The PDK used here is ASAP7 with modified .lib files: the timing, capacitance and power values were changed, while the .lef, .gds and wire RC files are unchanged. All results below are for the modified .lib, and differ from what the original PDK gives.

[src/rtl/cpu_pkg.sv]
// Shared fetch-path constants: reset PC, PC increment and fetch FSM state encodings.
package cpu_pkg;
    localparam logic [31:0] RESET_PC = 32'h0000_3000;
    localparam logic [31:0] PC_STEP  = 32'd4;

    localparam logic [1:0] IDLE = 2'd0;
    localparam logic [1:0] REQ  = 2'd1;
    localparam logic [1:0] WAIT = 2'd2;
    localparam logic [1:0] DROP = 2'd3;
endpackage

[src/rtl/ifu_fifo.sv]
// Synchronous FIFO with flush; when empty the head output keeps the last value it presented.
module ifu_fifo #(
    parameter int               DEPTH      = 2,
    parameter int               WIDTH      = 64,
    parameter logic [WIDTH-1:0] RESET_DATA = '0
) (
    input  logic                     clk,
    input  logic                     rst_n,
    input  logic                     flush,
    input  logic                     push,
    input  logic [WIDTH-1:0]         push_data,
    input  logic                     pop,
    output logic [WIDTH-1:0]         head_data,
    output logic                     empty,
    output logic [$clog2(DEPTH):0]   count
);
    localparam int PW = $clog2(DEPTH);
    localparam int CW = PW + 1;

    logic [WIDTH-1:0] mem [DEPTH];
    logic [WIDTH-1:0] last_head;
    logic [PW-1:0]    wr_ptr;
    logic [PW-1:0]    rd_ptr;
    logic             full;
    logic             do_push;
    logic             do_pop;

    assign empty     = (count == '0);
    assign full      = (count == CW'(DEPTH));
    assign do_pop    = pop && !empty;
    assign do_push   = push && (!full || do_pop);
    assign head_data = empty ? last_head : mem[rd_ptr];

    always_ff @(posedge clk) begin
        if (do_push && !flush) begin
            mem[wr_ptr] <= push_data;
        end
    end

    always_ff @(posedge clk or negedge rst_n) begin
        if (!rst_n) begin
            wr_ptr    <= '0;
            rd_ptr    <= '0;
            count     <= '0;
            last_head <= RESET_DATA;
        end else begin
            if (!empty) begin
                last_head <= mem[rd_ptr];
            end
            if (flush) begin
                wr_ptr <= '0;
                rd_ptr <= '0;
                count  <= '0;
            end else begin
                if (do_push) begin
                    wr_ptr <= wr_ptr + PW'(1);
                end
                if (do_pop) begin
                    rd_ptr <= rd_ptr + PW'(1);
                end
                case ({do_push, do_pop})
                    2'b10:   count <= count + CW'(1);
                    2'b01:   count <= count - CW'(1);
                    default: count <= count;
                endcase
            end
        end
    end
endmodule

[src/rtl/ifu_fetch.sv]
// Instruction fetch unit: owns the fetch PC, issues one word request at a time and
// buffers returned words with their PC for decode. Redirects flush the buffer.
//
//  state | meaning
//  IDLE  | no request outstanding, waiting for buffer room
//  REQ   | request presented to imem, held until accepted
//  WAIT  | request accepted, response will be pushed into the buffer
//  DROP  | response outstanding for a flushed path, discard it
module ifu_fetch #(
    parameter logic [31:0] RESET_PC   = cpu_pkg::RESET_PC,
    parameter int          FIFO_DEPTH = 2
) (
    input  logic        clk,
    input  logic        rst_n,
    input  logic        redirect,
    input  logic [31:0] npc,
    output logic        imem_req_valid,
    input  logic        imem_req_ready,
    output logic [31:0] imem_addr,
    input  logic        imem_rsp_valid,
    input  logic [31:0] imem_rsp_data,
    output logic        instr_valid,
    input  logic        instr_ready,
    output logic [31:0] instr,
    output logic [31:0] instr_pc
);
    import cpu_pkg::*;

    localparam int CW  = $clog2(FIFO_DEPTH) + 1;
    localparam int CW1 = CW + 1;

    logic [1:0]    state;
    logic [1:0]    state_nxt;
    logic [31:0]   fetch_pc;
    logic [31:0]   req_pc;
    logic [CW-1:0] count;
    logic [63:0]   head;
    logic          empty;
    logic          req_fire;
    logic          push;
    logic          pop;
    logic          room_idle;
    logic          room_after_push;
    logic          still_pending;

    assign req_fire       = (state == REQ) && imem_req_ready;
    assign push           = (state == WAIT) && imem_rsp_valid && !redirect;
    assign pop            = !empty && instr_ready;
    assign imem_req_valid = (state == REQ);
    assign imem_addr      = fetch_pc;
    assign instr_valid    = !empty;
    assign instr          = head[63:32];
    assign instr_pc       = head[31:0];

    assign room_idle       = (count < CW'(FIFO_DEPTH));
    assign room_after_push = (({1'b0, count} + CW1'(1) - CW1'(pop)) < CW1'(FIFO_DEPTH));

    // A response arriving in the redirect cycle retires the outstanding request,
    // so only a still-missing response forces DROP.
    assign still_pending = req_fire ||
                           (((state == WAIT) || (state == DROP)) && !imem_rsp_valid);

    always_comb begin
        state_nxt = state;
        case (state)
            IDLE:    if (room_idle) state_nxt = REQ;
            REQ:     if (imem_req_ready) state_nxt = WAIT;
            WAIT:    if (imem_rsp_valid) state_nxt = room_after_push ? REQ : IDLE;
            DROP:    if (imem_rsp_valid) state_nxt = REQ;
            default: state_nxt = IDLE;
        endcase
        if (redirect) begin
            state_nxt = still_pending ? DROP : REQ;
        end
    end

    always_ff @(posedge clk or negedge rst_n) begin
        if (!rst_n) begin
            state    <= IDLE;
            fetch_pc <= RESET_PC;
            req_pc   <= RESET_PC;
        end else begin
            state <= state_nxt;
            if (redirect) begin
                fetch_pc <= npc & ~32'h3;
            end else if (req_fire) begin
                fetch_pc <= fetch_pc + PC_STEP;
            end
            if (req_fire) begin
                req_pc <= fetch_pc;
            end
        end
    end

    ifu_fifo #(
        .DEPTH      (FIFO_DEPTH),
        .WIDTH      (64),
        .RESET_DATA ({32'h0, RESET_PC})
    ) u_fifo (
        .clk       (clk),
        .rst_n     (rst_n),
        .flush     (redirect),
        .push      (push),
        .push_data ({imem_rsp_data, req_pc}),
        .pop       (pop),
        .head_data (head),
        .empty     (empty),
        .count     (count)
    );
endmodule

[config.mk]
export PLATFORM = asap7
export DESIGN_NAME = ifu_fetch
export DESIGN_NICKNAME = d
export VERILOG_FILES = /design/src/rtl/cpu_pkg.sv /design/src/rtl/ifu_fifo.sv /design/src/rtl/ifu_fetch.sv
export SDC_FILE = /design/constraint.sdc
export NUM_CORES = 1
export LEC_CHECK = 0
export BC_NLDM_LIB_FILES = /design/modified/asap7sc7p5t_AO_RVT_FF_nldm_211120.lib /design/modified/asap7sc7p5t_INVBUF_RVT_FF_nldm_220122.lib /design/modified/asap7sc7p5t_OA_RVT_FF_nldm_211120.lib /design/modified/asap7sc7p5t_SIMPLE_RVT_FF_nldm_211120.lib /design/modified/asap7sc7p5t_SEQ_RVT_FF_nldm_220123.lib
export BUFFER_PORTS_ARGS = -buffer_cell BUFx2_ASAP7_75t_R
export CAP_MARGIN = 25
export CORE_UTILIZATION = 55
export CORNER = BC
export CTS_BUF_LIST = BUFx4_ASAP7_75t_R BUFx8_ASAP7_75t_R
export DETAILED_ROUTE_END_ITERATION = 10
export GPL_TIMING_DRIVEN = 1
export PLACE_DENSITY = 0.87
export SLEW_MARGIN = 20
export SYNTH_ARGS = -nofsm -noshare
export SYNTH_HDL_FRONTEND = slang
export SYNTH_HIERARCHICAL = 1
export SYNTH_MINIMUM_KEEP_SIZE = 0
export SYNTH_SLANG_ARGS = --single-unit
[constraint.sdc]
# times in ps, capacitances in fF
create_clock -name clk -period 191 [get_ports clk]
set_input_delay 28.65 -clock clk [delete_from_list [all_inputs] [get_ports clk]]
set_output_delay 28.65 -clock clk [all_outputs]
set_load 2 [all_outputs]
[asap7_excerpts/config.mk]
# From asap7/config.mk (excerpt)
# The design's config.mk overrides what is set with ?=.
export DONT_USE_CELLS          = *x1p*_ASAP7* *xp*_ASAP7*
export DONT_USE_CELLS          += SDF* ICG*
export IO_PLACER_H             ?= M4
export IO_PLACER_V             ?= M5
export PLACE_DENSITY ?= 0.60
export MIN_ROUTING_LAYER       ?= M2
export MIN_CLK_ROUTING_LAYER   ?= M4
export MAX_ROUTING_LAYER       ?= M7
[asap7_excerpts/tech.lef]
# From asap7/lef/asap7_tech_1x_201209.lef (excerpt)
LAYER M2
  TYPE ROUTING ;
  DIRECTION HORIZONTAL ;
  WIDTH 0.018 ;
  PITCH 0.045 0.036 ;
END M2
LAYER M3
  TYPE ROUTING ;
  DIRECTION VERTICAL ;
  PITCH 0.036 ;
  WIDTH 0.018 ;
END M3
LAYER M4
  TYPE ROUTING ;
  DIRECTION HORIZONTAL ;
  PITCH 0.048 ;
  WIDTH 0.024 ;
END M4
LAYER M5
  TYPE ROUTING ;
  DIRECTION VERTICAL ;
  PITCH 0.048 ;
  WIDTH 0.024 ;
END M5
LAYER M6
  TYPE ROUTING ;
  DIRECTION HORIZONTAL ;
  PITCH 0.064 ;
  WIDTH 0.032 ;
END M6
LAYER M7
  TYPE ROUTING ;
  DIRECTION VERTICAL ;
  PITCH 0.064 ;
  WIDTH 0.032 ;
  TYPE ROUTING ;
  DIRECTION VERTICAL ;
END M7
# From asap7/lef/asap7sc7p5t_28_R_1x_220121a.lef (excerpt)
SITE asap7sc7p5t
  CLASS CORE ;
  SIZE 0.054 BY 0.270 ;
END asap7sc7p5t
[asap7_excerpts/setRC.tcl]
# From asap7/setRC.tcl (excerpt)
# kohm/um and fF/um, for estimates until the routed wires are extracted.
set_layer_rc -layer M2 -resistance 4.62311E-02 -capacitance 1.84542E-01
set_layer_rc -layer M3 -resistance 3.63251E-02 -capacitance 1.53955E-01
set_layer_rc -layer M4 -resistance 2.03083E-02 -capacitance 1.89434E-01
set_layer_rc -layer M5 -resistance 1.93005E-02 -capacitance 1.71593E-01
set_layer_rc -layer M6 -resistance 1.18619E-02 -capacitance 1.76146E-01
set_layer_rc -layer M7 -resistance 1.25311E-02 -capacitance 1.47030E-01
set_wire_rc -signal -resistance 3.23151E-02 -capacitance 1.73323E-01
set_wire_rc -clock -resistance 5.13971E-02 -capacitance 1.44549E-01
[asap7_excerpts/modified/cells.lib]
/* modified .lib (not the original values) */
/* Excerpt of the modified library that the flow read. Cells: for some kinds of gate, the type with
   the most instances after synthesis (run 1). Some cells of the worst setup path after synthesis
   (run 1) are included. Delay tables are given for some arcs of that path, cut to the rows and
   columns near its slews and loads. Where several tables fit an arc's edges, the slowest sets its
   delay; tables that set no delay on this path are left out. Further tables are examples, with
   their first few index points only. All files have the units and conditions of the first.
   Everything else is left out. */
/* /design/modified/asap7sc7p5t_AO_RVT_FF_nldm_211120.lib (modified) */
library (asap7sc7p5t_AO_RVT_FF_nldm_211120) {
  delay_model : table_lookup;
  capacitive_load_unit (1,ff);
  leakage_power_unit : "1pW";
  time_unit : "1ps";
  voltage_unit : "1V";
  nom_voltage : 0.77;
  lu_table_template (delay_template_7x7_x1) {
    variable_1 : input_net_transition;
    variable_2 : total_output_net_capacitance;
  }
  power_lut_template (power_template_7x7_x1) {
    variable_1 : input_transition_time;
    variable_2 : total_output_net_capacitance;
  }
  cell (AO21x1_ASAP7_75t_R) {
    area : 0.08748;
    leakage_power () {
      value : 54.9501;
    }
    pin (Y) {
      direction : output;
      function : "(A1 * A2) + (B)";
      max_capacitance : 46.08;
      timing () {
        related_pin : "B";
        timing_sense : positive_unate;
        timing_type : combinational;
        when : "(!A1 * A2)";
        cell_rise (delay_template_7x7_x1) {
          index_1 ("5, 10");
          index_2 ("0.72, 1.44, 2.88");
          values ( \
            "8.37783, 10.1069, 13.2804", \
            "9.58376, 11.2901, 14.4736" \
          );
        }
      }
      internal_power () {
        related_pin : "B";
        when : "(!A1 * !A2)";
        rise_power (power_template_7x7_x1) {
          index_1 ("5, 10");
          index_2 ("0.72, 1.44, 2.88");
          values ( \
            "0.0871941, 0.0912961, 0.0948535", \
            "0.0830074, 0.0863828, 0.0900648" \
          );
        }
      }
    }
    pin (A1) {
      direction : input;
      capacitance : 0.409205;
      rise_capacitance : 0.409205;
      fall_capacitance : 0.403654;
    }
    pin (A2) {
      direction : input;
      capacitance : 0.418554;
      rise_capacitance : 0.418554;
      fall_capacitance : 0.418441;
    }
    pin (B) {
      direction : input;
      capacitance : 0.418746;
      rise_capacitance : 0.4137;
      fall_capacitance : 0.418746;
    }
  }
}
/* /design/modified/asap7sc7p5t_INVBUF_RVT_FF_nldm_220122.lib (modified) */
library (asap7sc7p5t_INVBUF_RVT_FF_nldm_211120) {
  lu_table_template (delay_template_7x7_x1) {
    variable_1 : input_net_transition;
    variable_2 : total_output_net_capacitance;
  }
  power_lut_template (power_template_7x7_x1) {
    variable_1 : input_transition_time;
    variable_2 : total_output_net_capacitance;
  }
  cell (BUFx2_ASAP7_75t_R) {
    area : 0.0729;
    leakage_power () {
      value : 99.1556;
    }
    pin (Y) {
      direction : output;
      function : "A";
      max_capacitance : 92.16;
      internal_power () {
        related_pin : "A";
        rise_power (power_template_7x7_x1) {
          index_1 ("5, 10");
          index_2 ("1.44, 2.88");
          values ( \
            "0.148703, 0.155489", \
            "0.144252, 0.150161" \
          );
        }
      }
    }
    pin (A) {
      direction : input;
      capacitance : 0.577042;
      rise_capacitance : 0.577042;
      fall_capacitance : 0.576706;
    }
  }
  cell (BUFx3_ASAP7_75t_R) {
    area : 0.08748;
    pin (Y) {
      direction : output;
      function : "A";
      max_capacitance : 92.16;
      timing () {
        related_pin : "A";
        timing_sense : positive_unate;
        timing_type : combinational;
        cell_fall (delay_template_7x7_x1) {
          index_1 ("5, 10, 20, 40");
          index_2 ("5.76, 11.52");
          values ( \
            "10.8914, 14.0579", \
            "11.9529, 15.1206", \
            "13.9894, 17.1655", \
            "17.1789, 20.4176" \
          );
        }
      }
    }
    pin (A) {
      direction : input;
      capacitance : 0.693513;
      rise_capacitance : 0.693366;
      fall_capacitance : 0.693513;
    }
  }
  cell (INVx1_ASAP7_75t_R) {
    area : 0.04374;
    leakage_power () {
      value : 22.179;
    }
    pin (Y) {
      direction : output;
      function : "!A";
      max_capacitance : 46.08;
      timing () {
        related_pin : "A";
        timing_sense : negative_unate;
        timing_type : combinational;
        cell_rise (delay_template_7x7_x1) {
          index_1 ("5, 10, 20");
          index_2 ("0.72, 1.44, 2.88");
          values ( \
            "4.32437, 5.96865, 9.18842", \
            "5.55498, 7.36882, 10.5741", \
            "7.29653, 9.70586, 13.5024" \
          );
        }
      }
    }
    pin (A) {
      direction : input;
      capacitance : 0.635856;
      rise_capacitance : 0.635821;
      fall_capacitance : 0.635856;
    }
  }
}
/* /design/modified/asap7sc7p5t_OA_RVT_FF_nldm_211120.lib (modified) */
library (asap7sc7p5t_OA_RVT_FF_nldm_211120) {
  lu_table_template (delay_template_7x7_x1) {
    variable_1 : input_net_transition;
    variable_2 : total_output_net_capacitance;
  }
  cell (OA211x2_ASAP7_75t_R) {
    area : 0.11664;
    leakage_power () {
      value : 96.6856;
    }
    pin (Y) {
      direction : output;
      function : "(A1 * B * C) + (A2 * B * C)";
      max_capacitance : 92.16;
      timing () {
        related_pin : "A2";
        timing_sense : positive_unate;
        timing_type : combinational;
        cell_fall (delay_template_7x7_x1) {
          index_1 ("5, 10");
          index_2 ("1.44, 2.88");
          values ( \
            "18.2548, 20.5485", \
            "19.3171, 21.6018" \
          );
        }
      }
    }
    pin (A1) {
      direction : input;
      capacitance : 0.38964;
      rise_capacitance : 0.38638;
      fall_capacitance : 0.38964;
    }
    pin (A2) {
      direction : input;
      capacitance : 0.410702;
      rise_capacitance : 0.410448;
      fall_capacitance : 0.410702;
    }
    pin (B) {
      direction : input;
      capacitance : 0.314652;
      rise_capacitance : 0.314652;
      fall_capacitance : 0.30981;
    }
    pin (C) {
      direction : input;
      capacitance : 0.322028;
      rise_capacitance : 0.322028;
      fall_capacitance : 0.316182;
    }
  }
}
/* /design/modified/asap7sc7p5t_SIMPLE_RVT_FF_nldm_211120.lib (modified) */
library (asap7sc7p5t_SIMPLE_RVT_FF_nldm_250407) {
  lu_table_template (delay_template_7x7) {
    variable_1 : input_net_transition;
    variable_2 : total_output_net_capacitance;
  }
  cell (AND2x2_ASAP7_75t_R) {
    area : 0.08748;
    cell_leakage_power : 83.1644;
    leakage_power () {
      value : 83.1644;
    }
    pin (Y) {
      direction : output;
      function : "(A * B)";
      max_capacitance : 92.16;
      timing () {
        related_pin : "B";
        timing_sense : positive_unate;
        timing_type : combinational;
        cell_fall (delay_template_7x7) {
          index_1 ("5, 10, 20");
          index_2 ("1.44, 2.88, 5.76");
          values ( \
            "14.4866, 16.8195, 20.7927", \
            "16.1944, 18.5275, 22.5044", \
            "19.5204, 21.8376, 25.8319" \
          );
        }
      }
    }
    pin (A) {
      direction : input;
      capacitance : 0.378903;
      rise_capacitance : 0.378903;
      fall_capacitance : 0.371338;
    }
    pin (B) {
      direction : input;
      capacitance : 0.386597;
      rise_capacitance : 0.386013;
      fall_capacitance : 0.386597;
    }
  }
  cell (NAND2x1_ASAP7_75t_R) {
    area : 0.08748;
    cell_leakage_power : 78.8646;
    leakage_power () {
      value : 78.8646;
    }
    pin (Y) {
      direction : output;
      function : "(!A) + (!B)";
      max_capacitance : 46.08;
      timing () {
        related_pin : "B";
        timing_sense : negative_unate;
        timing_type : combinational;
        cell_fall (delay_template_7x7) {
          index_1 ("10, 20, 40");
          index_2 ("0.72, 1.44");
          values ( \
            "4.47451, 5.79373", \
            "5.41906, 7.17024", \
            "6.48997, 8.84009" \
          );
        }
      }
    }
    pin (A) {
      direction : input;
      capacitance : 1.02503;
      rise_capacitance : 1.02503;
      fall_capacitance : 0.993044;
    }
    pin (B) {
      direction : input;
      capacitance : 1.02652;
      rise_capacitance : 1.02499;
      fall_capacitance : 1.02652;
    }
  }
  cell (NOR2x1_ASAP7_75t_R) {
    area : 0.08748;
    cell_leakage_power : 42.6618;
    leakage_power () {
      value : 42.6618;
    }
    pin (Y) {
      direction : output;
      function : "(!A * !B)";
      max_capacitance : 46.08;
      timing () {
        related_pin : "A";
        timing_sense : negative_unate;
        timing_type : combinational;
        cell_rise (delay_template_7x7) {
          index_1 ("5, 10");
          index_2 ("0.72, 1.44, 2.88");
          values ( \
            "5.01103, 6.40619, 9.13493", \
            "5.91112, 7.35081, 10.0932" \
          );
        }
      }
    }
    pin (A) {
      direction : input;
      capacitance : 0.762608;
      rise_capacitance : 0.736925;
      fall_capacitance : 0.762608;
    }
    pin (B) {
      direction : input;
      capacitance : 0.772933;
      rise_capacitance : 0.772933;
      fall_capacitance : 0.771561;
    }
  }
  cell (OR2x2_ASAP7_75t_R) {
    area : 0.08748;
    pin (Y) {
      direction : output;
      function : "(A) + (B)";
      max_capacitance : 92.16;
      timing () {
        related_pin : "B";
        timing_sense : positive_unate;
        timing_type : combinational;
        cell_fall (delay_template_7x7) {
          index_1 ("5, 10, 20, 40");
          index_2 ("1.44, 2.88");
          values ( \
            "14.4403, 16.6183", \
            "15.767, 17.9489", \
            "18.463, 20.6327", \
            "22.5667, 24.8155" \
          );
        }
      }
    }
    pin (A) {
      direction : input;
      capacitance : 0.488001;
      rise_capacitance : 0.477284;
      fall_capacitance : 0.488001;
    }
    pin (B) {
      direction : input;
      capacitance : 0.486236;
      rise_capacitance : 0.486236;
      fall_capacitance : 0.48575;
    }
  }
  cell (OR3x1_ASAP7_75t_R) {
    area : 0.08748;
    cell_leakage_power : 50.2366;
    leakage_power () {
      value : 50.2366;
    }
    pin (Y) {
      direction : output;
      function : "(A) + (B) + (C)";
      max_capacitance : 46.08;
    }
    pin (A) {
      direction : input;
      capacitance : 0.555641;
      rise_capacitance : 0.555641;
      fall_capacitance : 0.554597;
    }
    pin (B) {
      direction : input;
      capacitance : 0.521209;
      rise_capacitance : 0.511241;
      fall_capacitance : 0.521209;
    }
    pin (C) {
      direction : input;
      capacitance : 0.549328;
      rise_capacitance : 0.538189;
      fall_capacitance : 0.549328;
    }
  }
  cell (TIEHIx1_ASAP7_75t_R) {
    area : 0.04374;
    cell_leakage_power : 0.683228;
    leakage_power () {
      value : 0.683228;
    }
    pin (H) {
      direction : output;
      function : "1";
    }
  }
  cell (XNOR2x2_ASAP7_75t_R) {
    area : 0.16038;
    cell_leakage_power : 92.619;
    leakage_power () {
      value : 92.619;
    }
    pin (Y) {
      direction : output;
      function : "(A * B) + (!A * !B)";
      max_capacitance : 92.16;
      timing () {
        related_pin : "A";
        timing_sense : non_unate;
        timing_type : combinational;
        cell_rise (delay_template_7x7) {
          index_1 ("5, 10, 20");
          index_2 ("1.44, 2.88, 5.76");
          values ( \
            "23.8456, 26.4531, 31.1345", \
            "25.1743, 27.788, 32.4647", \
            "27.4998, 30.1102, 34.799" \
          );
        }
      }
    }
    pin (A) {
      direction : input;
      capacitance : 1.00648;
      rise_capacitance : 1.00052;
      fall_capacitance : 1.00648;
    }
    pin (B) {
      direction : input;
      capacitance : 0.943336;
      rise_capacitance : 0.943336;
      fall_capacitance : 0.853942;
    }
  }
}
/* /design/modified/asap7sc7p5t_SEQ_RVT_FF_nldm_220123.lib (modified) */
library (asap7sc7p5t_SEQ_RVT_FF_nldm_220123) {
  lu_table_template (delay_template_7x7) {
    variable_1 : input_net_transition;
    variable_2 : total_output_net_capacitance;
  }
  power_lut_template (passive_power_template_7x1) {
    variable_1 : input_transition_time;
  }
  cell (DFFASRHQNx1_ASAP7_75t_R) {
    area : 0.37908;
    leakage_power () {
      value : 167.79;
    }
    pin (QN) {
      direction : output;
      function : "IQN";
      max_capacitance : 46.08;
      timing () {
        related_pin : "CLK";
        timing_sense : non_unate;
        timing_type : rising_edge;
        cell_rise (delay_template_7x7) {
          index_1 ("5, 10");
          index_2 ("2.88, 5.76");
          values ( \
            "43.5271, 52.6244", \
            "44.9634, 54.0588" \
          );
        }
      }
    }
    pin (CLK) {
      direction : input;
      capacitance : 0.503152;
      rise_capacitance : 0.503152;
      fall_capacitance : 0.502958;
      internal_power () {
        when : "(!D * !RESETN * !SETN * !QN)";
        rise_power (passive_power_template_7x1) {
          index_1 ("5, 10, 20");
          values ( \
            "0.31443, 0.30988, 0.305474" \
          );
        }
      }
    }
    pin (D) {
      direction : input;
      capacitance : 0.623429;
      rise_capacitance : 0.623429;
      fall_capacitance : 0.620511;
    }
    pin (RESETN) {
      direction : input;
      capacitance : 0.802909;
      rise_capacitance : 0.802909;
      fall_capacitance : 0.800303;
    }
    pin (SETN) {
      direction : input;
      capacitance : 1.16446;
      rise_capacitance : 1.16211;
      fall_capacitance : 1.16446;
    }
    ff (IQN,IQNN) {
      clear : "!SETN";
      clocked_on : "CLK";
      next_state : "!D";
      preset : "!RESETN";
    }
  }
}
The following results are with the modified .lib, not the original.
== Word level (Yosys, flattened, before mapping) ==
Memory sizes are Yosys's and may differ from the RTL's.
Index checks and enable logic that the tools add are counted.

* Output and inout port bits: 98
* Input bits: 70
* Memories kept: 1
* Logic and storage cells: 68
* Register bits: 134
* Memory bits (writable): 128

* Reductions and logical operators: 22
* Order comparisons: 2
* Add/subtract/negate cells: 7
* Equality and inequality tests: 10
* Mux-type cells: 19

{| class="wikitable"
|+ Memories
! name !! words !! bits a word !! rd ports !! clocked after memory_dff !! wr ports !! RTL line !! RTL
|-
| u_fifo.mem || 2 || 64 || 1 || 0 || 1 || ifu_fifo.sv:20 || <nowiki>logic [WIDTH-1:0] mem [DEPTH];</nowiki>
|}

{| class="wikitable"
|+ Operators by type and width
! kind !! number
|-
| two-way mux 32 bit || 2
|-
| two-way mux 64 bit || 1
|-
| adder 32 x 3 -> 32 bit (second input constant) || 1
|-
| two-way mux 2 bit || 7
|-
| != test 3 bit (second input constant) || 3
|-
| == test 2 bit (second input constant) || 4
|-
| logical AND 1 bit || 8
|-
| case mux 2 bit (4 select lines) || 1
|-
| two-way mux 1 bit || 7
|-
| nonzero test 2 bit || 3
|-
| == test 2 x 1 -> 1 bit (second input constant) || 2
|-
| zero test 1 bit || 4
|-
| zero test 2 bit || 2
|-
| case mux 2 bit (2 select lines) || 1
|-
| AND reduction 4 bit || 1
|-
| adder 2 x 1 -> 3 bit (second input constant) || 1
|-
| logical OR 1 bit || 3
|-
| less-than comparator 3 x 2 -> 1 bit (second input constant) || 1
|-
| != test 3 x 2 -> 1 bit (second input constant) || 1
|-
| nonzero test 3 bit || 1
|-
| subtractor 3 x 1 -> 3 bit || 1
|-
| adder 1 bit (second input constant) || 2
|-
| adder 2 x 1 -> 2 bit (second input constant) || 1
|-
| less-than comparator 2 bit (second input constant) || 1
|-
| subtractor 2 x 1 -> 2 bit (second input constant) || 1
|}

== Depth between registers and ports, before layout ==
Gate-level depths: netlist (run 1).

* Word-level depth: 9
* Gate-level depth with buffers: 12
* Gate-level depth less buffers: 8

== Modules after synthesis ==
The synthesis (run 1) kept the hierarchy.

{| class="wikitable"
|+ Modules (own cells, without submodules)
! module !! area each (um^2) !! sequential area each (um^2) !! cells an instance !! instances
|-
| ifu_fifo || 133.917 || 63.102 || 1057 || 1
|-
| ifu_fetch || 51.380 || 23.503 || 388 || 1
|}

== Least setup slack after synthesis (run 1) ==
Ideal clock, no wire load.

* Path type: register to register
* From: register u_fifo.count[0]
* To: memory u_fifo.mem[0][10]
* Required time: 177.2 ps
* Path buffers: 4
* Setup time: 13.8 ps
* Period minus slack after synthesis: 202.9 ps
* Slack: -11.9 ps
* Arrival time: 189.1 ps
* Cell stages (with the launch flop): 13
* Cell sequence: DFFASRHQNx1 NAND2x1 INVx1 BUFx2 INVx1 AND2x2 OR2x2 OA211x2 BUFx3 BUFx3 AOI21x1 AO21x1 BUFx2

* Cells in the longest elaborated chain, start to end: 9
* Elaborated cells on any way between the ends: 11
* Those cells by class: 1 x eq/ne; 2 x mux; 8 x reduce/logical

{| class="wikitable"
|+ RTL lines
! element !! RTL line !! RTL
|-
| start: declaration || ifu_fifo.sv:15 || <nowiki>output logic [$clog2(DEPTH):0] count</nowiki>
|-
| start signal: assignment || ifu_fifo.sv:62 || <nowiki>2'b10: count <= count + CW'(1);</nowiki>
|-
| start signal: assignment || ifu_fifo.sv:63 || <nowiki>2'b01: count <= count - CW'(1);</nowiki>
|-
| start signal: assignment || ifu_fifo.sv:64 || <nowiki>default: count <= count;</nowiki>
|-
| zero test 2 bit || ifu_fifo.sv:28 || <nowiki>assign empty = (count == '0);</nowiki>
|-
| net empty || ifu_fetch.sv:38 || <nowiki>logic empty;</nowiki>
|-
| zero test 1 bit || -- ||
|-
| net instr_valid || ifu_fetch.sv:22 || <nowiki>output logic instr_valid,</nowiki>
|-
| logical AND 1 bit || ifu_fetch.sv:48 || <nowiki>assign pop = !empty && instr_ready;</nowiki>
|-
| net pop || ifu_fetch.sv:41 || <nowiki>logic pop;</nowiki>
|-
| logical AND 1 bit || ifu_fifo.sv:30 || <nowiki>assign do_pop = pop && !empty;</nowiki>
|-
| logical OR 1 bit || ifu_fifo.sv:31 || <nowiki>assign do_push = push && (!full || do_pop);</nowiki>
|-
| logical AND 1 bit || ifu_fifo.sv:31 ||
|-
| logical AND 1 bit || ifu_fifo.sv:35 || <nowiki>if (do_push && !flush) begin</nowiki>
|-
| two-way mux 1 bit || ifu_fifo.sv:35 ||
|-
| two-way mux 1 bit (implied by the code) || ifu_fifo.sv:36 || <nowiki>mem[wr_ptr] <= push_data;</nowiki>
|-
| end: declaration || ifu_fifo.sv:20 ||
|}

The timed path passes the listed nets, and every way through them passes these cells.

== Worst setup path in the final report (run 1) ==
* From: register u_fifo.count[0]
* To: output instr_pc[28]

* Cells in the longest elaborated chain, start to end: 2

{| class="wikitable"
|+ RTL lines
! element !! RTL line !! RTL
|-
| zero test 2 bit || ifu_fifo.sv:28 ||
|-
| net empty || ifu_fetch.sv:38 ||
|-
| two-way mux 64 bit || -- ||
|-
| end: declaration || ifu_fetch.sv:25 || <nowiki>output logic [31:0] instr_pc</nowiki>
|}

The timed path passes the listed nets, and every way through them passes these cells.

== Use of the excerpt's cells after synthesis (run 1) ==
{| class="wikitable"
|+ Cells by type
! library cell !! number !! area of all instances (um^2)
|-
| BUFx2 || 259 || 18.881
|-
| AO21x1 || 216 || 18.896
|-
| INVx1 || 199 || 8.704
|-
| DFFASRHQNx1 || 130 || 49.280
|-
| AND2x2 || 83 || 7.261
|-
| NAND2x1 || 75 || 6.561
|-
| OA211x2 || 69 || 8.048
|-
| OR3x1 || 51 || 4.461
|-
| BUFx3 || 36 || 3.149
|-
| OR2x2 || 12 || 1.050
|-
| XNOR2x2 || 9 || 1.443
|-
| NOR2x1 || 4 || 0.350
|-
| TIEHIx1 || 2 || 0.087
|-
| types not in the excerpt (17) || 300 || 57.124
|-
| all cells || 1445 || 185.297
|}

== Cell delays on the worst setup path before layout (run 1) ==
Ideal clock, no wire load.

* Path type: register to register
* Clock arrival at the launching flip-flop: 0.0 ps

{| class="wikitable"
|+ Arcs
! library cell !! pins !! edge in and out !! slew at the input (ps) !! load (fF) !! arc delay (ps)
|-
| DFFASRHQNx1 || CLK to QN || rise to rise || 0.0 || 4.12 || 46.0
|-
| NAND2x1 || B to Y || rise to fall || 32.4 || 1.21 || 7.5
|-
| INVx1 || A to Y || fall to rise || 9.9 || 2.27 || 9.2
|-
| BUFx2 || A to Y || rise to rise || 13.3 || 4.81 || 13.4
|-
| INVx1 || A to Y || rise to fall || 11.4 || 2.39 || 8.9
|-
| AND2x2 || B to Y || fall to fall || 11.9 || 2.97 || 19.3
|-
| OR2x2 || B to Y || fall to fall || 11.4 || 1.60 || 16.4
|-
| OA211x2 || A2 to Y || fall to fall || 7.8 || 2.00 || 19.7
|-
| BUFx3 || A to Y || fall to fall || 10.4 || 7.06 || 12.8
|-
| BUFx3 || A to Y || fall to fall || 9.8 || 7.19 || 12.7
|-
| AOI21x1 || A2 to Y || fall to rise || 9.9 || 0.41 || 6.4
|-
| AO21x1 || B to Y || rise to rise || 9.2 || 0.58 || 9.1
|-
| BUFx2 || A to Y || rise to rise || 5.6 || 0.62 || 7.7
|}

* Arrival time: 189.1 ps
* Required time: 177.2 ps
* Slack: -11.9 ps

The following results are with the modified .lib, not the original.
==> results of run 1 <==
==> worst min-delay path, stage by stage <==
cell	delay (ps)
BUFx2	6
BUFx2	7
BUFx2	18
==> final cells by class <==
type	instances	area [um^2]	share of cell area
inverter	200	8.79	0.0414
tap	134	3.91	0.0184
sequential	258	86.6	0.408
multi-input combinational	682	67.2	0.316
timing repair buffer	365	32.0	0.151
tie	136	5.95	0.0280
clock inverter	9	0.671	0.00316
clock buffer	46	7.32	0.0345
==> stage by stage <==
stage | power [mW] | hold WS [ps] | setup WS, ps
6_report | 6.17 | 2.36 | -33.5
5_1_grt | 6.36 | 0.324 | -39.8
4_1_cts | 6.06 | 0.433 | -8.34
3_5_place_dp | 4.56 | 34.5 | 11.5
3_3_place_gp | 4.52 | 34.4 | 13.2
2_1_floorplan | 4.46 | 4.41 | -0.0810
==> where the power goes <==
part           internal [mW]  switching, mW  total, mW
registers               2.70          0.273       2.97
clock network          0.665          0.745       1.41
logic                  0.884          0.906       1.79
==> what timing repair did <==
item,in CTS,in global routing
pin swaps,12,19
hold endpoints to repair,104,0
endpoints found under the setup margin,64,121
setup buffers,6,23
gates resized for setup,61,36
hold buffers,124,0
gates cloned,3,7
==> cells in the final DEF (no fill, tap or decap), types with 51 or more instances in the layout <==
cell | netlist | routed
OA211x2 | 69 | 69
AND2x2 | 83 | 82
DFFHQNx1 | 128 | 128
TIEHIx1 | 2 | 130
NAND2x1 | 75 | 68
INVx1 | 199 | 198
BUFx2 | 259 | 228
OR3x1 | 51 | 51
AOI21x1 | 63 | 63
DFFASRHQNx1 | 130 | 130
BUFx3 | 36 | 109
AO21x1 | 216 | 216
==> final timing paths <==
kind	end	cells after the start
min	u_fifo/last_head[13]	3
max in group asynchronous	u_fifo/wr_ptr	4
min in group clk	imem_addr[24]	4
min reg2reg	u_fifo/mem[1][27]	2
max reg2reg	u_fifo/wr_ptr	9
max	instr_pc[28]	5
==> registers in the layout, summed over array words and instances, names as in the netlist <==
register / cells
state: 2
u_fifo/wr_ptr: 1
u_fifo/last_head: 64
u_fifo/count: 2
req_pc: 30
u_fifo/mem: 128
u_fifo/rd_ptr: 1
imem_addr: 30
==> routing by layer <==
metal / up-vias / wire (um) / track usage
M3: 1031 / 1930 / 0.226
M7: - / 0 / 0
M2: 6805 / 1350 / 0.256
M4: 142 / 519 / 0.0278
M6: 0 / 0 / 0
M5: 0 / 115 / 0.0221
M1: 4769 / - / -
==> cell families (layout without fill, tap and decap cells) <==
group / count (synthesis) / after routing / synth area share
xor gates and xnor gates: 13 / 13 / 0.0115
AOI/OAI and AO/OA: 409 / 409 / 0.223
other: 3 / 136 / 0.000708
and+or+nand+nor: 260 / 260 / 0.126
DFF: 258 / 258 / 0.467
buffers and inverters: 502 / 620 / 0.172
==> metrics, run 1 <==
status finished, violations left; failing checks negative setup slack; Buf+Inv Stages, Crit Path 3; Post-synth top cells 259 x BUFx2, 216 x AO21x1, 199 x INVx1; Worst slew margin 0.662; Avg WL per Cell 2.14 um; Vias/cell 6.97; CTS root buf BUFx4; maxcap violations 0; initial DRC count 354; num ports 168; Slew Limit Fails 0; reg2reg start u_fifo/count[0]; die width 20.4 um; most common cell in the netlist BUFx2; Final ANT Viol Nets 0; post-synth top area share 0.266; # setup viols final 64; critical path peak fanout 67; Cells after Synth 1445; final core occ 0.641; post-synthesis average cell area 0.128 um^2; Reg2Reg Setup Slack 5 ps; CTS H-Tree Depth 1; setup ws final -33.5 ps; Fin Clk Skew 4.35 ps; Inst Count DP 1613; die area 414 um^2; core area 331 um^2; fin crit period 224 ps; cts bufs inserted 30; PwrDens 29100 nW/um^2; CP startpoint kind flip-flop; Filler Cells Inserted 1392; slowest stage delay, CP 45 ps; port bufs 163; register bit count reported by yosys 258; pin count of the biggest net entering global routing 68; area leader, netlist DFFASRHQNx1; # clock sinks 258; Critical-path top delay cell DFFASRHQNx1; cells along the critical path NAND2x2 -> INVx2 -> BUFx12f -> AO21x1 -> BUFx3; Fin. Hold Viols 0; worst skew pair latency 48 ps; CP delay by family, top flip-flops; main area contributors after synthesis DFFASRHQNx1 27%, DFFHQNx1 20%, AO21x1 10%, BUFx2 10%, INVx1 4.7%; synth unique cells 30; # diodes 0; Routed Wire Length 3.92 mm; main flop type after synthesis DFFASRHQNx1; RSZ-0062 raised after global routing yes; GR Overflow Total 0; Slew @ Worst Pin 108 ps; share of post-route cells with drive strength above 1 0.380; Cell Area, Synth 185 um^2; Overall Global Routing Usage 0.109; drt drc 0; Detailed Place HPWL 2.31 mm; peak supply drop 7.09 mV; Post-synth ARST share 0.504; via count 12700; fin area 212 um^2; Die Ht 20.4 um; Leak 116 nW; kind of critical path flip-flop to output pin; Layout Nets 1743; Post-DP Area 188 um^2; worst hold path type primary input to async pin; GP Congestion 0.578; Warnings, synthesis 33; non-filler cells, final 1830; crit path DAT 196 ps; sequential fraction of the synthesis area 0.467; fin crit share 1.18; Req. time, crit path 162 ps; Crit. Startpoint u_fifo/count[0]; area delta synth->final 14.6%; drt pass-1 iters 4; first-pass GRT wire length 5.93 mm; Fmax 4450 MHz; Setup TNS -1297 ps; vias in the first global route 11800; CTS clk-pin slew, worst paths 9 ps; Clock Path Buffers 3; row count 67; CP Capture Type output pin; CTS tree built; starting density of the core 0.560
Power figures use the tool's default switching activity.
==> run 2: changes to the inputs <==
--- a/config.mk
+++ b/config.mk
@@ -5,15 +5,17 @@
 export SDC_FILE = /design/constraint.sdc
 export NUM_CORES = 1
 export LEC_CHECK = 0
+export ABC_AREA = 1
 export BC_NLDM_LIB_FILES = /design/modified/asap7sc7p5t_AO_RVT_FF_nldm_211120.lib /design/modified/asap7sc7p5t_INVBUF_RVT_FF_nldm_220122.lib /design/modified/asap7sc7p5t_OA_RVT_FF_nldm_211120.lib /design/modified/asap7sc7p5t_SIMPLE_RVT_FF_nldm_211120.lib /design/modified/asap7sc7p5t_SEQ_RVT_FF_nldm_220123.lib
-export BUFFER_PORTS_ARGS = -buffer_cell BUFx2_ASAP7_75t_R
+export BUFFER_PORTS_ARGS = -buffer_cell BUFx4_ASAP7_75t_R
 export CAP_MARGIN = 25
 export CORE_UTILIZATION = 55
 export CORNER = BC
 export CTS_BUF_LIST = BUFx4_ASAP7_75t_R BUFx8_ASAP7_75t_R
+export CTS_CLUSTER_DIAMETER = 50
 export DETAILED_ROUTE_END_ITERATION = 10
 export GPL_TIMING_DRIVEN = 1
-export PLACE_DENSITY = 0.87
+export PLACE_DENSITY = 0.88
 export SLEW_MARGIN = 20
 export SYNTH_ARGS = -nofsm -noshare
 export SYNTH_HDL_FRONTEND = slang
The following results are with the modified .lib, not the original.
==> metrics, run 2 <==
main area contributors after synthesis DFFASRHQNx1 27%, DFFHQNx1 21%, NOR2x1 11%, AOI21x1 9.2%, AOI22x1 7.2% (was DFFASRHQNx1 27%, DFFHQNx1 20%, AO21x1 10%, BUFx2 10%, INVx1 4.7%); Cells after Synth 1215 (was 1445); Warnings, synthesis 33 (unchanged); cells along the critical path BUFx10 -> OA21x2 -> AOI22x1 -> BUFx4f (was NAND2x2 -> INVx2 -> BUFx12f -> AO21x1 -> BUFx3); die area 402 um^2 (was 414 um^2); # diodes 0 (unchanged); synth unique cells 31 (was 30); worst skew pair latency 48 ps (about the same); Inst Count DP 1563 (was 1613); CP startpoint kind flip-flop (unchanged); most common cell after layout, fill and taps aside NOR2x1 (was BUFx2); non-filler cells, final 1759 (was 1830); Clock Path Buffers 3 (unchanged); # clock sinks 258 (unchanged); CTS H-Tree Depth 1 (unchanged); area taken by multi-input logic gates 80.6 um^2 (was 67.2 um^2); Req. time, crit path 162 ps (about the same); most frequent cells in the layout 218 x NOR2x1, 143 x BUFx4, 142 x AOI21x1 (was 228 x BUFx2, 216 x AO21x1, 198 x INVx1); area delta synth->final 23.1% (was 14.6%); cts bufs inserted 29 (was 30); internal power 5.01 mW (was 4.25 mW); fin crit share 1.16 (was 1.18); Layout Nets 1674 (was 1743); post-synth top area share 0.275 (was 0.266); Worst slew margin 0.640 (was 0.662); reg2reg start u_fifo/count[1] (was u_fifo/count[0]); Gate power share 0.406 (was 0.290); # setup viols final 62 (was 64); main flop type after synthesis DFFASRHQNx1 (unchanged); switching power 2.73 mW (was 1.92 mW); GP Congestion 0.538 (was 0.578); register bank with the most flops u_fifo/mem (unchanged); initial DRC count 244 (was 354); worst hold path type primary input to async pin (unchanged); Die Ht 20.1 um (was 20.4 um); Overall Global Routing Usage 0.106 (was 0.109); core area 320 um^2 (was 331 um^2); first-pass GRT wire length 5.72 mm (was 5.93 mm); via count 12000 (was 12700); pin count of the biggest net entering global routing 67 (was 68); M3 wire len 1.81 mm (was 1.93 mm); sequential fraction of the synthesis area 0.483 (was 0.467); vias in the first global route 11500 (was 11800); CTS tree built (unchanged); Crit. Startpoint u_fifo/rd_ptr (was u_fifo/count[0]); num ports 168 (unchanged); final core occ 0.689 (was 0.641); Sw Ratio 0.353 (was 0.312); Detailed Place HPWL 2.30 mm (was 2.31 mm); Fmax 4500 MHz (was 4450 MHz); starting density of the core 0.560 (about the same); Storage cell area 86.6 um^2 (unchanged); M4 Routed Length 365 um (was 519 um); Post-synth top cells 229 x NOR2x1, 142 x AOI21x1, 130 x DFFASRHQNx1 (was 259 x BUFx2, 216 x AO21x1, 199 x INVx1); Vias/cell 6.83 (was 6.97); post-synthesis average cell area 0.148 um^2 (was 0.128 um^2); Cell Area, Synth 179 um^2 (was 185 um^2); failing checks negative setup slack (unchanged); Critical-path top delay cell DFFASRHQNx1 (unchanged); crit path DAT 193 ps (was 196 ps); Fin Clk Skew 3.39 ps (was 4.35 ps); Post-synth ARST share 0.504 (unchanged); kind of critical path flip-flop to output pin (unchanged); GR Overflow Total 0 (unchanged); hold slack 1.67 ps (was 2.36 ps); port bufs 163 (unchanged); drt drc 0 (unchanged); register bit count reported by yosys 258 (unchanged); power share of the clock group 0.174 (was 0.228); peak supply drop 9.84 mV (was 7.09 mV); Final ANT Viol Nets 0 (unchanged); Leak 113 nW (was 116 nW); RSZ-0062 raised after global routing yes (unchanged); Fin. Hold Viols 0 (unchanged); drt pass-1 iters 4 (unchanged); setup ws final -31.1 ps (was -33.5 ps); maxcap violations 0 (unchanged); Slew @ Worst Pin 115 ps (was 108 ps); status finished, violations left (unchanged); Avg WL per Cell 2.03 um (was 2.14 um); die width 20.1 um (was 20.4 um); M2 wire length 1.30 mm (was 1.35 mm); pre-CTS setup slack 15.1 ps (was 11.5 ps); Flop pwr share 0.421 (was 0.482); critical path peak fanout 65 (was 67); max reg flops 128 (unchanged); Routed Wire Length 3.56 mm (was 3.92 mm); most common cell in the netlist NOR2x1 (was BUFx2); slowest stage delay, CP 44 ps (was 45 ps); CTS root buf BUFx4 (unchanged); Filler Cells Inserted 1448 (was 1392); row count 66 (was 67); CP Capture Type output pin (unchanged); share of post-route cells with drive strength above 1 0.344 (was 0.380); fin crit period 222 ps (was 224 ps); Slew Limit Fails 0 (unchanged); CTS clk-pin slew, worst paths 8 ps (was 9 ps); area leader, netlist DFFASRHQNx1 (unchanged); Largest regs u_fifo/mem: 128 flops, u_fifo/last_head: 64 flops (unchanged); PwrDens 35000 nW/um^2 (was 29100 nW/um^2)
run 2: what timing repair did:
action,CTS,global route
pin swaps,2,23
setup buffers,6,5
hold endpoints to repair,138,1
resized for setup,29,60
hold buffers,126,1
gates cloned,3,1
setup endpoints to repair,64,101
run 2: metrics by stage:
stage,area [um^2],total power [mW],setup TNS [ps]
floorplan,185,5.54,-1.34
global placement,200,6.17,0
detailed placement,200,6.22,0
CTS,219,7.67,-48.3
global route,221,8.00,-1529
finish,221,7.74,-989
run 2: worst paths after layout:
check                                     to  slack, ps  cells past startpoint
setup / recovery                    instr[5]        -31                      4
hold / removal               u_fifo/count[0]          2                      3
setup reg to reg           u_fifo/mem[1][36]          2                     12
hold reg to reg            u_fifo/mem[0][33]         30                      1
max in group asynchronous      imem_addr[23]        143                      4
min in group clk                imem_addr[6]          5                      5
run 2: per-layer routing:
layer / GRT usage / vias to the layer above / share of wire
M6: 0 / 0 / 0
M3: 0.223 / 718 / 0.51
M1: - / 4600 / -
M4: 0.0258 / 112 / 0.10
M7: 0 / - / 0
M5: 0.0213 / 0 / 0.027
M2: 0.246 / 6577 / 0.36
run 2: power by group through the flow:
| stage | combinational [mW] | sequential, mW | clock, mW |
|---|---|---|---|
| after CTS | 3.06 | 3.25 | 1.35 |
| after floorplan | 2.30 | 3.24 | 0 |
| final | 3.14 | 3.26 | 1.34 |
| after detailed placement | 2.93 | 3.29 | 0 |
| after global placement | 2.89 | 3.28 | 0 |
| after global routing | 3.29 | 3.29 | 1.41 |
run 2: cells by family (layout without fill, tap and decap cells):
group                     Yosys count  after routing  synth area share
AOI/OAI and AO/OA                 385            385             0.255
and+or+nand+nor                   367            367             0.184
DFF                               258            258             0.483
buffers and inverters             196            475            0.0723
xor gates and xnor gates            6              6           0.00536
other                               3            136          0.000731
run 2: area by class of cell:
cell class | count | area share
Tap cell | 132 | 0.0174
Sequential cell | 258 | 0.392
Clock buffer | 50 | 0.0327
Multi-Input combinational cell | 758 | 0.365
Tie cell | 136 | 0.0269
Clock inverter | 4 | 0.00132
Inverter | 90 | 0.0184
Timing Repair Buffer | 331 | 0.146
run 2: worst max-delay path: cells and delay by family, from the launching register on:
family          cells  cell delay (ps)
compound gates      2               41
buf+inv             2               26
flops               1               44
==> run 3: changes to the inputs <==
--- a/config.mk
+++ b/config.mk
@@ -9,6 +9,7 @@
 export BC_NLDM_LIB_FILES = /design/modified/asap7sc7p5t_AO_RVT_FF_nldm_211120.lib /design/modified/asap7sc7p5t_INVBUF_RVT_FF_nldm_220122.lib /design/modified/asap7sc7p5t_OA_RVT_FF_nldm_211120.lib /design/modified/asap7sc7p5t_SIMPLE_RVT_FF_nldm_211120.lib /design/modified/asap7sc7p5t_SEQ_RVT_FF_nldm_220123.lib
 export BUFFER_PORTS_ARGS = -buffer_cell BUFx4_ASAP7_75t_R
 export CAP_MARGIN = 25
+export CORE_MARGIN = 0.75
 export CORE_UTILIZATION = 55
 export CORNER = BC
 export CTS_BUF_LIST = BUFx4_ASAP7_75t_R BUFx8_ASAP7_75t_R
@@ -22,3 +23,4 @@
 export SYNTH_HIERARCHICAL = 1
 export SYNTH_MINIMUM_KEEP_SIZE = 0
 export SYNTH_SLANG_ARGS = --single-unit
+export TNS_END_PERCENT = 5
The following results are with the modified .lib, not the original.
==> metrics, run 3 (synthesis gave the netlist of run 2 again) <==
Storage cell area 86.6 um^2 (unchanged); reg2reg start state[1] (was u_fifo/count[1]); # clock sinks 258 (unchanged); # setup viols final 61 (was 62); Overall Global Routing Usage 0.115 (was 0.106); Filler Cells Inserted 1432 (was 1448); M4 Routed Length 336 um (was 365 um); Req. time, crit path 162 ps (about the same); Critical-path top delay cell DFFASRHQNx1 (unchanged); drt pass-1 iters 4 (unchanged); kind of critical path flip-flop to output pin (unchanged); via count 12200 (was 12000); hold path depth 5; Detailed Place HPWL 2.31 mm (was 2.30 mm); most frequent cells in the layout 228 x NOR2x1, 142 x AOI21x1, 130 x DFFASRHQNx1, 130 x TIEHIx1 (was 218 x NOR2x1, 143 x BUFx4, 142 x AOI21x1); slowest stage delay, CP 35 ps (was 44 ps); Slew @ Worst Pin 135 ps (was 115 ps); failing checks negative setup slack (unchanged); area delta synth->final 24.3% (was 23.1%); M2 wire length 1.35 mm (was 1.30 mm); initial DRC count 204 (was 244); most common cell after layout, fill and taps aside NOR2x1 (unchanged); die width 19.6 um (was 20.1 um); Largest regs u_fifo/mem: 128 flops, u_fifo/last_head: 64 flops (unchanged); CTS clk-pin slew, worst paths 9 ps (was 8 ps); Routed Wire Length 3.67 mm (was 3.56 mm); row count 66 (unchanged); share of post-route cells with drive strength above 1 0.347 (was 0.344); CTS H-Tree Depth 1 (unchanged); Clock Path Buffers 3 (unchanged); die area 383 um^2 (was 402 um^2); # diodes 0 (unchanged); max reg flops 128 (unchanged); first-pass GRT wire length 5.87 mm (was 5.72 mm); hold path start npc[25]; critical path peak fanout 33 (was 65); drt drc 0 (unchanged); core area 321 um^2 (was 320 um^2); CP Capture Type output pin (unchanged); CTS tree built (unchanged); starting density of the core 0.558 (was 0.560); Fin. Hold Viols 0 (unchanged); peak supply drop 10.0 mV (was 9.84 mV); CP startpoint kind flip-flop (unchanged); Layout Nets 1700 (was 1674); Fin Clk Skew 3.79 ps (was 3.39 ps); port bufs 163 (unchanged); Fmax 5050 MHz (was 4500 MHz); fin crit period 198 ps (was 222 ps); vias in the first global route 11700 (was 11500); hold slack 4.40 ps (was 1.67 ps); worst hold path type primary input to flip-flop (was primary input to async pin); Vias/cell 6.86 (was 6.83); Worst slew margin 0.579 (was 0.640); Leak 115 nW (was 113 nW); Final ANT Viol Nets 0 (unchanged); maxcap violations 0 (unchanged); GP Congestion 0.555 (was 0.538); cts bufs inserted 30 (was 29); R2R depth 8 (was 12); Pwr Total 7.97 mW (was 7.74 mW); num ports 168 (unchanged); fin crit share 1.04 (was 1.16); RSZ-0062 raised after global routing yes (unchanged); area taken by multi-input logic gates 80.1 um^2 (was 80.6 um^2); PwrDens 35700 nW/um^2 (was 35000 nW/um^2); register bank with the most flops u_fifo/mem (unchanged); crit path DAT 169 ps (was 193 ps); Slew Limit Fails 0 (unchanged); Avg WL per Cell 2.05 um (was 2.03 um); setup ws final -6.95 ps (was -31.1 ps); status finished, violations left (unchanged); M3 wire len 1.88 mm (was 1.81 mm); GR Overflow Total 0 (unchanged); pin count of the biggest net entering global routing 66 (was 67); CTS root buf BUFx4 (unchanged); worst skew pair latency 48 ps (about the same); Die Ht 19.6 um (was 20.1 um); cells along the critical path BUFx3 -> BUFx12 -> OA21x2 -> AOI22x1 -> BUFx4f (was BUFx10 -> OA21x2 -> AOI22x1 -> BUFx4f); Crit. Startpoint u_fifo/rd_ptr (unchanged)
==> run 3: cell types whose count changed in the layout (fill, tap and decap cells not counted), moves of 3 or more <==
cell,delta
BUFx4,-25
BUFx3,+18
BUFx4f,+14
NOR2x1,+10
NOR2x2,-10
INVx3,+8
BUFx8,+6
BUFx6f,+5
INVx2,-3
==> run 3: worst max-delay path: cells and delay by family (launching register included) <==
| family | cells | cell delay [ps] |
|---|---|---|
| DFF | 1 | 35 |
| AOI/OAI and AO/OA | 2 | 34 |
| buffers and inverters | 3 | 32 |
==> run 3: power breakdown <==
part,leakage [nW],internal [mW],switching (mW)
Clock,7.23,0.646,0.750
Combinational,79.1,1.59,1.72
Sequential,28.5,2.89,0.371
==> run 3: worst paths after layout <==
kind                                        end  slack, ps
setup / recovery                   instr_pc[26]         -7
hold / removal                    imem_addr[25]          4
setup reg to reg               u_fifo/mem[1][9]          4
hold reg to reg               u_fifo/mem[1][22]         30
max in group asynchronous  u_fifo/last_head[54]        120
min in group asynchronous   u_fifo/last_head[3]          5
==> run 3: per-stage QoR <==
step | utilization | TNS [ps] | worst slack, ps | cells | cell area [um^2]
2_1_floorplan | - | -2.06 | -0.0957 | 1348 | 185
3_3_place_gp | 0.623 | 0 | 13.0 | 1566 | 200
3_5_place_dp | 0.623 | 0 | 8.59 | 1566 | 200
4_1_cts | 0.689 | -46.3 | -2.26 | 1775 | 222
5_1_grt | 0.694 | -501 | -9.81 | 1785 | 223
6_report | 0.694 | -150 | -6.95 | 1785 | 223
==> run 3: timing repair <==
action,4_1_cts,5_1_grt
hold endpoints to repair,117,0
setup buffers,19,8
pin swaps,14,20
setup endpoints to repair,64,72
gates resized for setup,88,18
hold buffers,127,0
gates cloned,8,2
==> run 3: metal layers <==
metal,track usage,up-vias,part of all wire
M1,-,4653,-
M2,0.267,6780,0.37
M3,0.247,687,0.51
M4,0.0245,118,0.092
M5,0.0209,2,0.027
M6,0,2,0
M7,0,-,0.00027
==> run 3: layout make-up <==
type / count / share of cell area
clock inverters: 11 / 0.00366
inverters: 90 / 0.0184
multi-input cells: 758 / 0.359
well taps: 132 / 0.0173
repair buffers: 356 / 0.155
flip-flops and latches: 258 / 0.388
tie cells: 136 / 0.0267
clock buffers: 44 / 0.0316
